==> config.mk <==
export PLATFORM = ihp-sg13g2
export DESIGN_NAME = keypad_encoder
export DESIGN_NICKNAME = d
export VERILOG_FILES = /design/src/rtl/keypad_encoder.sv
export SDC_FILE = /design/constraint.sdc
export NUM_CORES = 1
export LEC_CHECK = 0
export ABC_AREA = 1
export BUFFER_PORTS_ARGS = -buffer_cell sg13g2_buf_2
export CAP_MARGIN = 20
export CORE_MARGIN = 20
export CORE_UTILIZATION = 30
export CTS_CLUSTER_SIZE = 7
export DETAILED_ROUTE_END_ITERATION = 16
export PLACE_DENSITY = 0.46
export SETUP_SLACK_MARGIN = 0.2
export SLEW_MARGIN = 10
export SYNTH_ARGS = -nofsm -noshare
export SYNTH_HDL_FRONTEND = slang
export SYNTH_SLANG_ARGS = --single-unit
export TNS_END_PERCENT = 30
==> constraint.sdc <==
create_clock -name clk -period 1.4 [get_ports clk]
set_input_delay 0 -clock clk [delete_from_list [all_inputs] [get_ports clk]]
set_output_delay 0 -clock clk [all_outputs]
set_load 0.1 [all_outputs]
==> src/rtl/keypad_encoder.sv <==
// 4x4 matrix keypad scanner: rotates an active-low column drive, debounces the
// synchronized row pattern and latches the accepted key code with a ready flag.
module keypad_encoder #(
  parameter int SCAN_CYCLES     = 1000,
  parameter int DEBOUNCE_CYCLES = 20000
) (
  input  logic       clk,
  input  logic       reset,
  input  logic [3:0] linhas,
  output logic [3:0] colunas,
  output logic [7:0] tecla,
  output logic       ready
);

  localparam int SCW = (SCAN_CYCLES > 2) ? $clog2(SCAN_CYCLES) : 2;
  localparam int DBW = (DEBOUNCE_CYCLES > 2) ? $clog2(DEBOUNCE_CYCLES) : 1;
  localparam logic [SCW-1:0] SCAN_LAST  = SCW'(SCAN_CYCLES - 1);
  localparam logic [SCW-1:0] BLANK_END  = SCW'(2);
  localparam logic [DBW-1:0] PRESS_LAST = DBW'(DEBOUNCE_CYCLES - 1);
  // The PRESSED->DEB_RELEASE edge is itself the first all-high sample.
  localparam logic [DBW-1:0] REL_LAST   = DBW'(DEBOUNCE_CYCLES - 2);

  typedef enum logic [1:0] {SCAN, DEB_PRESS, PRESSED, DEB_RELEASE} state_t;

  state_t         state_q, state_d;
  logic [3:0]     sync1_q, sync2_q;
  logic [1:0]     col_q, col_d;
  logic [SCW-1:0] scan_cnt_q, scan_cnt_d;
  logic [DBW-1:0] deb_cnt_q, deb_cnt_d;
  logic [3:0]     cap_q, cap_d;
  logic [7:0]     tecla_q, tecla_d;
  logic           ready_q, ready_d;
  logic [3:0]     rows_s;

  function automatic logic [1:0] low_row(input logic [3:0] rows);
    if (!rows[0])      return 2'd0;
    else if (!rows[1]) return 2'd1;
    else if (!rows[2]) return 2'd2;
    else               return 2'd3;
  endfunction

  function automatic logic [7:0] key_code(input logic [1:0] row, input logic [1:0] col);
    case ({row, col})
      4'b00_00: return 8'd1;
      4'b00_01: return 8'd2;
      4'b00_10: return 8'd3;
      4'b00_11: return 8'd10;
      4'b01_00: return 8'd4;
      4'b01_01: return 8'd5;
      4'b01_10: return 8'd6;
      4'b01_11: return 8'd11;
      4'b10_00: return 8'd7;
      4'b10_01: return 8'd8;
      4'b10_10: return 8'd9;
      4'b10_11: return 8'd12;
      4'b11_00: return 8'd13;
      4'b11_01: return 8'd0;
      4'b11_10: return 8'd14;
      default:  return 8'd15;
    endcase
  endfunction

  assign rows_s  = sync2_q;
  assign colunas = ~(4'b0001 << col_q);
  assign tecla   = tecla_q;
  assign ready   = ready_q;

  always_ff @(posedge clk or posedge reset) begin
    if (reset) begin
      sync1_q    <= 4'h0;
      sync2_q    <= 4'h0;
      state_q    <= SCAN;
      col_q      <= 2'd0;
      scan_cnt_q <= '0;
      deb_cnt_q  <= '0;
      cap_q      <= 4'hF;
      tecla_q    <= 8'hFF;
      ready_q    <= 1'b0;
    end else begin
      sync1_q    <= linhas;
      sync2_q    <= sync1_q;
      state_q    <= state_d;
      col_q      <= col_d;
      scan_cnt_q <= scan_cnt_d;
      deb_cnt_q  <= deb_cnt_d;
      cap_q      <= cap_d;
      tecla_q    <= tecla_d;
      ready_q    <= ready_d;
    end
  end

  always_comb begin
    state_d    = state_q;
    col_d      = col_q;
    scan_cnt_d = scan_cnt_q;
    deb_cnt_d  = deb_cnt_q;
    cap_d      = cap_q;
    tecla_d    = tecla_q;
    ready_d    = ready_q;
    case (state_q)
      SCAN: begin
        // The synchronizer still holds the previous column's rows for two clocks.
        if (scan_cnt_q >= BLANK_END && rows_s != 4'hF) begin
          state_d   = DEB_PRESS;
          cap_d     = rows_s;
          deb_cnt_d = '0;
        end else if (scan_cnt_q == SCAN_LAST) begin
          scan_cnt_d = '0;
          col_d      = col_q + 2'd1;
        end else begin
          scan_cnt_d = scan_cnt_q + SCW'(1);
        end
      end
      DEB_PRESS: begin
        if (rows_s == cap_q) begin
          if (deb_cnt_q == PRESS_LAST) begin
            state_d   = PRESSED;
            tecla_d   = key_code(low_row(cap_q), col_q);
            ready_d   = 1'b1;
            deb_cnt_d = '0;
          end else begin
            deb_cnt_d = deb_cnt_q + DBW'(1);
          end
        end else begin
          state_d    = SCAN;
          deb_cnt_d  = '0;
          scan_cnt_d = '0;
        end
      end
      PRESSED: begin
        if (rows_s == 4'hF) begin
          state_d   = DEB_RELEASE;
          deb_cnt_d = '0;
        end
      end
      DEB_RELEASE: begin
        if (rows_s != 4'hF) begin
          state_d   = PRESSED;
          deb_cnt_d = '0;
        end else if (deb_cnt_q == REL_LAST) begin
          state_d    = SCAN;
          ready_d    = 1'b0;
          deb_cnt_d  = '0;
          scan_cnt_d = '0;
          col_d      = col_q + 2'd1;
        end else begin
          deb_cnt_d = deb_cnt_q + DBW'(1);
        end
      end
      default: state_d = SCAN;
    endcase
  end

endmodule

# Yosys cells after proc, flatten, opt, wreduce, memory -nomap -nowiden
# Memories as Yosys holds them, arrays and structs flattened. A register that Yosys moved wholly into a read port is not among the register bits.
# Index checks and enable logic that the tools add are counted.
# W data, S select, Z words.
# totals
n_memories	1
output_inout_bits	13
wordCells	84
ff_bits	50
in_bits	6
rom_bits	64
# classes
magnitude_cmp	1
shift	1
bitwise_logic	1
muxes	36
n_reduce_logical	12
add_sub_neg	3
n_eq_ne	20
# memory_table
name	depth	word_bits	read_ports	rd_ports_with_merged_regs	wr	line	source
(name not given)	16	4	1	1	0	43	case ({row, col})
# op_table
cell	n
$mux W15	6
$pmux W15 S4	1
$mux W10	5
$eq A15 B15 Y1 const B	2
$mux W2	15
$pmux W10 S3	1
$ne A2 B2 Y1 const B	9
$add A15 B1 Y15 const B	1
$reduce_and A5 Y1	3
$add A10 B1 Y10 const B	1
$eq A10 B10 Y1 const B	1
$ge A10 B2 Y1 const B	1
$pmux W2 S4	1
$ne A3 B3 Y1 const B	2
$mux W1	5
$eq A2 B2 Y1 const B	2
$eq A4 B4 Y1	1
$eq A4 B4 Y1 const B	1
$ne A4 B4 Y1 const B	1
$not A4 Y4	1
$pmux W2 S2	1
$reduce_and A2 Y1	2
$reduce_and A4 Y1	1
$reduce_bool A2 Y1	2
8 further kinds	8

# Depth between registers and ports, before layout
# Gate-level depths: netlist (run 1).
# logic_depth
depth_word	6
depth_mapped	11
ltp_nobuf	11

# Worst setup path before layout (run 1)
# OpenSTA, ideal clock, no wires.
# synth_timing
path_type	reg2reg
from	reg col_q[0]
to	reg tecla_q[2] (netlist: tecla[2])
setup_slack_ns	0.190
arrival_time_ns	1.073
synth_period_minus_slack_ns	1.210
path_stages_with_launch	8
n_path_buf	0
path_cell_list	dfrbpq_1 inv_1 nand2_1 nor2_1 nor2_1 a22oi_1 nand2_1 o21ai_1
# synth_lines
item	line	source
start, declared	27	logic [1:0] col_q, col_d;
start signal, assigned	83	col_q <= col_d;
end, declared	31	logic [7:0] tecla_q, tecla_d;

# Final worst setup path (run 1)
# layout_timing
from	reg scan_cnt_q[5]
to	reg deb_cnt_q[3]
# layout_between
elab_chain_cells	4
# layout_rtl
item	line	source
start, declared	28	logic [SCW-1:0] scan_cnt_q, scan_cnt_d;
start signal, assigned	84	scan_cnt_q <= scan_cnt_d;
$ge A10 B2 Y1	103	if (scan_cnt_q >= BLANK_END && rows_s != 4'hF) begin
$logic_and A1 B1 Y1	103	
$ne A2 B2 Y1 (no line)	n/a	
$reduce_and A2 Y1 (no line)	n/a	
end signal, assigned	85	deb_cnt_q <= deb_cnt_d;
end, declared	29	logic [DBW-1:0] deb_cnt_q, deb_cnt_d;
# No other way between the ends.
# A chain may end at the register's enable or synchronous reset.

==> summary by stage, run 1 <==
Global route
Entering global routing, the biggest net connects 9 pins. The overflow left after global routing is 0. The first global-routing pass estimated 12280 um of wire. The number of antenna violations at the first check in global routing was 0. The aggregate global-route resource usage is 4.100%.

The number of global-route vias before repair is 2038.

Floorplanning
The die width is 162.6 um. The placeable core area is 0.01434 sq mm. The number of well-tap cells placed is 0. The floorplan die height is 162.6 um.

The number of core rows is 31. The die footprint is 0.02645 sq mm. Pin placement for this block handled 19 I/O pins. The starting density of the core is 31.45%.

Status
The run finished with clean final reports.

Pwr
The largest voltage drop on the vdd net is 17.83 mV. Total power for the finished layout comes to 3.967 mW. The reported leakage power is 577.8 nW. The cell area power density is 742.1 mW/mm^2.

STA
Across the routed clock network, the largest skew measured is 0.004834 ns. The shortest period the worst path allows is 1.151 ns. The pin slew with the least headroom to its limit is 0.2869 ns. The number of pins exceeding their max-slew limit in the final report came to 0. The worst slack on hold paths is 0.06756 ns. The final-report hold violation count is 0.

For the final routed database, the setup TNS stands at 0 ns. The final period utilization is 82.21%. Setup repair after global routing could not meet its margin everywhere. The number of max-fanout violations in the final report came to 0. Across all setup checks in the final design, the least slack found is 0.2490 ns.

Setup violations remaining at the end of the flow were counted as 0. Headroom to the max-slew limit came out at 88.56%. The maximum frequency from static timing analysis is 868.8 MHz.

Synthesis
After synthesis the netlist holds a flip-flop and latch count of 47. Yosys attributes the largest share of cell area to dfrbpq_1 (51%), nand2_1 (10%), nor2_1 (6.0%). The cell count after synthesis is 306. Ranked by instance count, the synthesized netlist is headed by nand2_1 (63), dfrbpq_1 (47), nor2_1 (37). The share of the synthesized area in the top cell type is 51.05%. The dominant register cell in the synthesized netlist is dfrbpq_1. The yosys synthesis warning count is 1. Synthesis produced a netlist with a net count of 312.

The dominant cell by count in the synthesized netlist is nand2_1. The mean cell area of the mapped netlist is 14.74 sq um. The cell area after technology mapping is 0.004511 sq mm. The top cell type by total area after synthesis is dfrbpq_1.

Sequential cells were found to cover 51.05% of the synthesized design area. The number of distinct library cell variants in the gate-level netlist after synthesis is 25.

Placement
Routability-driven placement finished with a final weighted congestion of 0.4585. The count of buffers added on input and output ports is 18. The post-place setup slack is 0.1517 ns. Detailed placement finished with a half-perimeter wire length of 5724 um.

Clock network
The clock root buffer master is buf_4. The maximum number of buffers from clock root to sink is 2. The clock transition at the registers of the reported paths is 0.05 ns. The number of H-tree branching levels is 3. Clock tree synthesis inserted a total of 9 buffers. TritonCTS built the clock tree. The clock reaches the later pin of the worst-skew pair after 0.23 ns. The number of clock sinks is 47.

Drt
The total routed wire length on the Metal2 layer is 4296 um. The DRC marker count from the first detailed-route iteration is 79. The wire length on Metal4 is 39 um. After detailed routing, the number of remaining DRC violations is 0. Signal routing reaches up to Metal4.

Once detail routing completed, the nets flagged for antenna violations numbered 0. Across all layers, the routed design uses 2088 vias. The first detailed-routing pass ran for 4 iterations. The routed wire length on Metal3 is 3520 um. Summed over all layers, the routed wires come to 7855 um. The via density per instance is 5.568.

Dividing the detail-routed wire length by the instance count gives 20.95 um.

Cells and area
Of the cells placed in the final design, the portion with a size suffix greater than 1 is 27.47%. The repair_antennas step left the layout with diodes totalling 0. Compared with the post-synthesis result, the final layout area differs by 18.50%.

The filler cells instantiated in the layout total 962. The area occupied by multi-input gates is 0.002038 sq mm. The storage element area is 0.002333 sq mm.

The post-layout net count is 382. Cells fill 37.27% of the core in the end.

Critical path
The critical path launch point type is a flop. The arrival time of the worst setup path is 1.26 ns. The delay of the slowest cell on the worst path is 0.21 ns. The critical path is of the flop to flop type. The worst setup path is captured at a flop. The cell that appears most often on the critical path is nor2_1. Walking the worst path, the cells encountered are nor2_1 -> nor2b_1 -> nand2_2 -> nand2_1 -> nand2_2 -> nand2b_2 -> buf_4 -> nor2_1 -> nand2b_1 -> nand2b_1 -> nor2_1. The required time at the worst-slack endpoint is 1.51 ns. Among all stages on the critical path, the largest delay is contributed by dfrbpq_1. Along the worst path, the maximum fanout reaches 8.

Hold path
The worst min-delay path class is input port to async pin.

Job
The number of maximum-capacitance constraint violations is 0.
## logic make-up (layout without fill, tap and decap cells)
| kind of cell | count (synthesis) | count (layout) | synth area share, % |
|---|---|---|---|
| and+or+nand+nor | 163 | 163 | 30.01 |
| buffers and inverters | 41 | 110 | 6.356 |
| AOI/OAI and AO/OA | 45 | 45 | 9.370 |
| xor gates and xnor gates | 10 | 10 | 3.218 |
| DFF | 47 | 47 | 51.05 |
## cell usage in the layout, fill, tap and decap left out, types with 10 or more instances in the layout
cell,netlist,routed
dfrbpq_2,0,17
buf_4,0,12
inv_1,33,29
nand3_1,18,18
buf_2,0,23
xnor2_1,10,10
dfrbpq_1,47,30
o21ai_1,21,21
nand2_2,5,19
nor2_2,5,10
a21oi_1,19,17
buf_1,3,32
nor2_1,37,32
nand2_1,63,49
## registers in the layout, summed over array words and instances, names as in the netlist
register    flops
state_q         2
rows_s          4
col_q           2
tecla           5
sync1_q         4
cap_q           4
scan_cnt_q     10
deb_cnt_q      15
ready           1
## where the power goes
part	internal, mW	total [mW]	switching [mW]
Sequential	2.05	2.14	0.0908
Combinational	0.479	1.29	0.810
Clock	0.239	0.533	0.294
## critical path, delay by kind of cell (launching register included)
family | cells | cell delay [ns]
DFF | 1 | 0.21
and+or+nand+nor | 10 | 0.70
buffers and inverters | 1 | 0.11
## layer usage
layer | global-route usage, % | vias to the layer above
Metal1 | - | 1163
Metal2 | 9.797 | 915
Metal3 | 6.922 | 10
Metal4 | 0 | 0
Metal5 | 0 | -
## per-stage QoR
stage / std cells / instance area [sq um]
final: 375 / 5345
after global routing: 375 / 5345
after CTS: 357 / 5022
after detailed placement: 336 / 4728
after global placement: 336 / 4728
after floorplan: 306 / 4514
## final cells by class
class	instances	area share, %
inverter	35	4.073
clock buffer	9	2.444
clock inverter	1	0.1018
timing repair buffer	65	11.61
sequential	47	43.65
multi-input combinational	218	38.12
## path summary, 6_finish.rpt
check / from / to / slack, ns / cells after the start
max reg2reg: scan_cnt_q[5] / deb_cnt_q[3] / 0.25 / 11
min reg2reg: sync1_q[0] / rows_s[0] / 0.20 / 0
max in group asynchronous: reset / tecla[6] / 0.87 / 4
max: scan_cnt_q[5] / deb_cnt_q[3] / 0.25 / 11
min: reset / sync1_q[2] / 0.07 / 2
min in group clk: sync1_q[0] / rows_s[0] / 0.20 / 0
## what timing repair did
item                       in CTS  in global routing
hold endpoints to repair        4                  0
setup endpoints to repair      24                 32
hold buffers                    4                  0
pin swaps                       5                 22
gates resized for setup         5                 56
setup buffers                   7                 18
No activity file was read; power rests on OpenSTA's default activity.
==> run 2: changes to the inputs <==
==> constraint.sdc (replaced) <==
create_clock -name clk -period 1.1 [get_ports clk]
set_input_delay 0 -clock clk [delete_from_list [all_inputs] [get_ports clk]]
set_output_delay 0 -clock clk [all_outputs]
set_load 0.1 [all_outputs]
==> run 2 against run 1 <==
The run now ends with setup timing unresolved; critical path type unchanged; register-to-register slack lost 0.28 ns; critical endpoint is now scan_cnt_q[9]; worst hold slack lost 0.037 ns; combinational power grew 53%; via count grew 14%; critical path depth grew 1; sequential share of layout area shrank 5.2 points.
==> summary by stage, run 2 (synthesized netlist as in run 1, its figures left out) <==
Global route
Global routing used 4.568% of the available tracks. The number of global-route vias before repair is 2460. The largest net degree at the start of global routing is 9. The number of antenna violations at the first check in global routing is 0. The overflow left after global routing is 0. The first-pass GRT wire length is 13760 um.

Cells and area
The post-layout net count is 454. Leaving out fill and tap cells, the most frequent cell in the layout is buf_1. Counting the fill cells in the layout gives 922. The register with the most flip-flops in the layout has 15 of them. The fraction of layout instances using a drive strength above 1 is 28.70%. The repair_antennas step left the layout with diodes totalling 0. Relative to the synthesized area, the layout overhead comes to 34.35%. The top cell types in the final layout, fill and taps aside, are buf_1 (102), nand2_1 (37), dfrbpq_1 (33). For this run, the share of the core covered by cells in the final layout is 42.25%. deb_cnt_q holds more flip-flops than any other register.

Placement
The routability-driven placement congestion ratio is 0.4616. Buffers placed on the I/O ports in this run total 18. The post-DP HPWL is 6126 um.

Floorplanning
The die covers 0.02645 sq mm. The starting density of the core is 31.45%. The number of core rows is 31.

From left edge to right edge, the die measures 162.6 um. The placeable core area is 0.01434 sq mm. During tapcell insertion the tool placed 0 well taps.

The floorplan die height is 162.6 um. 19 I/O pins were placed.

Critical path
The worst reg2reg path startpoint is deb_cnt_q[6]. STA classifies the critical path endpoint as a flop. For the worst setup path, the data required time is 1.23 ns. The start point of the critical path is deb_cnt_q[6]. Data arrives at the worst endpoint at 1.26 ns. Along the worst path, the maximum fanout reaches 4. The worst setup path is launched from a flop. The critical path in this run is classified as flop to flop.

STA
Summed over all failing endpoints, the final setup total negative slack is -0.2589 ns. For this run, the top clock speed supported by timing is 881.1 MHz. The clock tree skew after final layout is 0.007122 ns. The final-report hold violation count is 0. The routed design could run at a clock period as short as 1.135 ns.

Setup slack on the critical path of the routed design comes to -0.03499 ns. The number of max-fanout violations in the final report is 0. The final number of setup-violating endpoints is 13. For the pin with the worst max-slew slack, the measured transition is 0.2202 ns. The number of pins exceeding their max-slew limit in the final report came to 0. Headroom to the max-slew limit came out at 91.22%.

Setup repair after global routing could not meet its margin everywhere. The final period utilization is 103.2%.

Drt
Across all layers, the routed design uses 2386 vias. The first detailed-routing pass took 4 iterations. The via density per instance is 5.267. For this block, the routed nets add up to 8445 um of wire. The DRC marker count from the first detailed-route iteration is 72. The post-detailed-route DRC marker count is 0. The residual antenna-violating net count after detailed routing is 0. After detailed routing, the average wire length per cell comes to 18.64 um.

Pwr
The largest voltage drop on the vdd net is 11.22 mV. The reported leakage power is 543.1 nW. The cell area power density is 897.2 mW/mm^2.

Clock network
The maximum number of buffers from clock root to sink is 2. The clock tree from TritonCTS is built. The H-tree was split into 3 levels. In this run, CTS created clock tree buffers numbering 9. The clock drives 47 sinks. The clock transition at the registers of the reported paths is 0.05 ns. The clock insertion delay at the later pin of the skew report is 0.24 ns. CTS placed an instance of buf_4 at the clock tree root.

Status
The final reports fail on setup timing. The run finished, with violations left.

Job
Across the run, the number of max-cap violations was 0.

Hold path
The worst min-delay path class is input port to async pin.
## run 2: worst paths after layout
check,slack [ns],end,cells past startpoint
max in group asynchronous,0.68,sync1_q[0],4
min in group clk,0.19,rows_s[0],0
min,0.03,col_q[0],2
max reg2reg,-0.03,scan_cnt_q[9],12
max,-0.03,scan_cnt_q[9],12
min reg2reg,0.19,rows_s[0],0
## run 2: worst max-delay path, cell delays in order (launching register included)
cell and delay, ns:
dfrbpq_2 0.19, nor2_2 0.05, nand3_1 0.09, buf_1 0.09
nor2_2 0.05, nand2_2 0.06, nand2_2 0.04, nand2_2 0.06
nor2_2 0.13, buf_2 0.13, nand2_2 0.06, nand2_2 0.03
nand2_1 0.04
## run 2: per-stage QoR
stage / worst slack [ns] / hold WS, ns / instance area [sq um] / power, mW / cells
2_1_floorplan: 0.03266 / 0.03223 / 4560 / 3.875 / 306
3_3_place_gp: -0.09557 / 0.09142 / 5287 / 4.332 / 401
3_5_place_dp: -0.06250 / 0.09154 / 5287 / 4.335 / 401
4_1_cts: -0.04295 / 0.01656 / 5853 / 5.326 / 443
5_1_grt: -0.1288 / 0.01433 / 6060 / 5.770 / 453
6_report: -0.03499 / 0.03084 / 6060 / 5.437 / 453
## run 2: what timing repair did
item | CTS | global route
setup buffers | 22 | 10
pin swaps | 20 | 26
hold buffers | 4 | 0
hold endpoints to repair | 4 | 0
resized for setup | 37 | 32
setup endpoints to repair | 41 | 42
## run 2: cell type report
cell class / count / area [sq um] / share of cell area, %
inverters: 35 / 203.2 / 3.353
repair buffers: 137 / 1223 / 20.18
flip-flops and latches: 47 / 2328 / 38.41
clock inverters: 1 / 5.443 / 0.08982
multi-input cells: 218 / 2126 / 35.09
clock buffers: 15 / 174.2 / 2.874
## run 2: report_power, final
part	switching (mW)	internal, mW
Sequential	0.0906	2.61
Combinational	1.14	0.839
Clock	0.399	0.365
## run 2: per-layer routing
| metal | wire, um | vias up | share of wire [%] | GRT usage, % |
|---|---|---|---|---|
| Metal3 | 3875 | 28 | 46 | 7.918 |
| Metal2 | 4419 | 1049 | 52 | 10.65 |
| Metal4 | 150 | 0 | 1.8 | 0 |
| Metal5 | 0 | - | 0 | 0 |
| Metal1 | - | 1309 | - | - |
==> run 3: changes to the inputs <==
--- a/config.mk
+++ b/config.mk
@@ -5,7 +5,6 @@
 export SDC_FILE = /design/constraint.sdc
 export NUM_CORES = 1
 export LEC_CHECK = 0
-export ABC_AREA = 1
 export BUFFER_PORTS_ARGS = -buffer_cell sg13g2_buf_2
 export CAP_MARGIN = 20
 export CORE_MARGIN = 20
==> run 3 against run 2 <==
The run still ends with setup timing unresolved; wire length rose by 1.4%; flip-flop and latch count did not move; critical path depth fell by 5; non-clock buffer count is 5 lower; synthesized cell count is 7.8% lower; maximum frequency shrank 12%; critical path type unchanged; critical endpoint is now scan_cnt_q[3]; largest power group unchanged.
==> summary by stage, run 3 <==
Status
The run finished, with violations left. The final reports fail on setup timing.

STA
The final number of setup-violating endpoints is 35. The final worst slack is -0.1884 ns. The clock tree skew after final layout is 0.008990 ns. The sum of negative setup slack is -4.781 ns. The number of pins exceeding their max-slew limit in the final report was 0.

The final-report hold violation count is 0. Measured against its own limit, the worst slew margin works out to 90.79%. The maximum frequency from static timing analysis is 776.1 MHz. The shortest period the worst path allows is 1.288 ns.

The number of max-fanout violations in the final report is 0. The final period utilization is 117.1%. Setup repair after global routing could not meet its margin everywhere.

For the pin with the worst max-slew slack, the measured transition is 0.2309 ns.

Synthesis
For this run, the number of Yosys warnings is 1. The dominant register cell in the synthesized netlist is dfrbpq_1. In this run the biggest area consumer among cell types represents 50.58% of the synthesized area. The cell area that synthesis handed to floorplanning was 0.004552 sq mm. The number of register bits inferred by synthesis is 47. The top cell type by total area after synthesis is dfrbpq_1. In the post-synthesis netlist, the biggest area contributors are dfrbpq_1 (51%), nand2_1 (4.3%), o21ai_1 (4.2%).

The number of distinct library cell variants in the gate-level netlist after synthesis is 31. In the synthesized netlist, the cells that appear most often are dfrbpq_1 (47), nand2_1 (27), inv_1 (23). After synthesis, flip-flops and latches occupy 50.58% of the total area. The cell count after synthesis is 282. Yosys instantiated no cell more often than dfrbpq_1.

The net count of the mapped netlist is 288. Averaged over all synthesized cells, the footprint is 16.14 sq um.

Floorplanning
The top-level port count is 19. The placeable core area is 0.01440 sq mm. The floorplan die height is 163.2 um. The die footprint is 0.02663 sq mm.

The number of core rows is 31. During tapcell insertion the tool placed 0 well taps. The die width is 163.2 um. The starting density of the core is 31.62%.

Pwr
The completed layout was analyzed and its total power is 4.988 mW. Power spread over the standard cell area amounts to 851.9 mW/mm^2. The reported leakage power is 557.7 nW.

The largest voltage drop on the vdd net is 12.42 mV.

Placement
Prior to clock tree synthesis, the placed netlist has a worst setup slack of -0.2125 ns. Detailed placement ended at an HPWL of 6720 um. The routability-driven placement congestion ratio is 0.4755. The number of buffers inserted by port buffering is 18.

Cells and area
The number of flip-flops under the largest register name is 15. The post-layout net count is 416. The fraction of layout instances using a drive strength above 1 is 20.24%. The library cells used most frequently in the layout, excluding fill and tap cells, are buf_1 (98), dfrbpq_1 (32), buf_2 (27). The total inserted antenna cells is 0. Counting flops per register, the top entry is deb_cnt_q. The library cell used most frequently in the layout, excluding fill and tap cells, is buf_1. The area added between synthesis and finish is 28.62%.

Global route
Global routing used 4.695% of the available tracks. After global routing the overflow that remains totals 0. Entering global routing, the biggest net connects 9 pins.

The number of global-route vias before repair was 2456. The first-pass GRT wire length is 14480 um. The number of antenna violations at the first check in global routing is 0.

Critical path
Walking the worst path, the cells encountered are or3_1 -> nor4_2 -> nand4_1 -> a221oi_1 -> buf_4 -> o21ai_1 -> a21o_1. The largest single stage delay on the critical path is 0.19 ns. The cell at the slowest stage of the critical path is dfrbpq_2. The worst reg2reg path endpoint is scan_cnt_q[3]. The arrival time of the worst setup path is 1.42 ns. Across all register-to-register paths, the minimum setup slack is -0.19 ns. The path depth of the worst reg2reg path is 7. Together, buffers and inverters on the worst path number 1.

The cell family contributing the most delay on the critical path is simple AND/OR/NAND/NOR gates. The kind of critical path is flop to flop. The kind of end point of the critical path is a flop. The critical path launch point type is a flop. At the worst endpoint, the required time is 1.23 ns. The worst register-to-register path begins at deb_cnt_q[5].

In this run the worst path has a maximum fanout of 8.

Clock network
No sink is reached through more buffers than the 2 on the longest clock path. The clock insertion delay at the later pin of the skew report is 0.24 ns. The number of clock sinks is 47. In this run the number of H-tree levels came out at 3. Clock tree synthesis selected as its root buffer the cell buf_4. TritonCTS built the clock tree. After clock tree synthesis, the clock-pin slew on the worst setup and hold paths is 0.05 ns. The number of CTS-inserted buffers is 9.

Hold path
The worst hold path was traced through 0 stages. The tightest min-delay check is of the flop to flop type. For hold timing, the worst endpoint is rows_s[1]. The startpoint identified for the worst hold timing path is sync1_q[1].

Drt
In the routed layout, each cell is associated on average with a via count of 5.482. The total number of vias is 2275. Detailed routing placed a total of 4142 um of wire on Metal3.

The residual antenna-violating net count after detailed routing is 0. The highest routing layer actually used is Metal4. In this run, the number of DRC markers left after iteration 0 of detailed routing was 72. For this block, wires on Metal2 add up to 4345 um. For this run, design rule violations remaining after detail routing come to 0. After detailed routing, the average wire length per cell comes to 20.64 um.

For this block, the routed nets add up to 8567 um of wire. The number of search-and-repair iterations in the first detailed-routing pass is 4. Detailed routing placed a total of 78 um of wire on Metal4.

Job
The number of maximum-capacitance constraint violations is 0.
[run 3: cell count changes after synthesis, sizes merged, moves of 5 or more]
cell   change
nand2     -41
nor2      -24
and2      +12
inv       -12
buf        +9
a21o       +6
a21oi      -6
a22oi      +6
xor2       +6
nand3      -5
nand4      +5
nor3       -5
nor4       +5
or2        +5
[run 3: where the power goes]
| part | internal (mW) | total (mW) | switching (mW) |
|---|---|---|---|
| clock | 0.365 | 0.762 | 0.396 |
| sequential | 2.58 | 2.67 | 0.0909 |
| combinational | 0.719 | 1.56 | 0.841 |
| total | 3.66 | 4.99 | 1.33 |
[run 3: final cells by class]
class / instances / area (sq um)
clock buffers: 15 / 174.2
clock inverters: 1 / 5.443
fillers: 927 / 8544
inverters: 23 / 125.2
multi-input cells: 197 / 2094
flip-flops and latches: 47 / 2330
repair buffers: 132 / 1127
[run 3: per-stage QoR]
stage | std cells | utilization [%] | instance area (sq um) | hold slack, ns
after global routing | 415 | 40.66 | 5855 | 0.2018
final | 415 | 40.66 | 5855 | 0.1962
after floorplan | 282 | - | 4665 | 0.03223
after detailed placement | 391 | 38.14 | 5492 | 0.09113
after CTS | 411 | 40.07 | 5770 | 0.1970
after global placement | 391 | 38.14 | 5492 | 0.09208
[run 3: cells by family (layout without fill, tap and decap cells)]
logic type / Yosys count / in the layout / share of synthesized area, %
DFF: 47 / 47 / 50.58
buffers and inverters: 38 / 171 / 5.261
AOI/OAI and AO/OA: 54 / 54 / 12.15
xor gates and xnor gates: 18 / 18 / 5.740
and+or+nand+nor: 122 / 122 / 25.07
muxes: 3 / 3 / 1.196
[run 3: worst max-delay path by stage]
stage	startpoint	endpoint	slack, ns	cells past startpoint
2_1_floorplan	deb_cnt_q[5]	scan_cnt_q[8]	-0.12	7
3_3_place_gp	deb_cnt_q[10]	scan_cnt_q[8]	-0.21	7
3_5_place_dp	deb_cnt_q[5]	scan_cnt_q[3]	-0.21	7
4_1_cts	deb_cnt_q[5]	scan_cnt_q[8]	-0.21	7
5_1_grt	deb_cnt_q[5]	scan_cnt_q[3]	-0.29	7
6_report	deb_cnt_q[5]	scan_cnt_q[3]	-0.19	7
[run 3: metal layers]
metal,vias up,global-route usage [%]
Metal5,-,0
Metal4,0,0
Metal3,21,7.927
Metal2,985,11.22
Metal1,1269,-
[run 3: what timing repair did]
item	CTS	global route
resized for setup	11	11
hold endpoints to repair	4	0
setup buffers	0	4
hold buffers	4	0
setup endpoints to repair	40	42
pin swaps	10	4
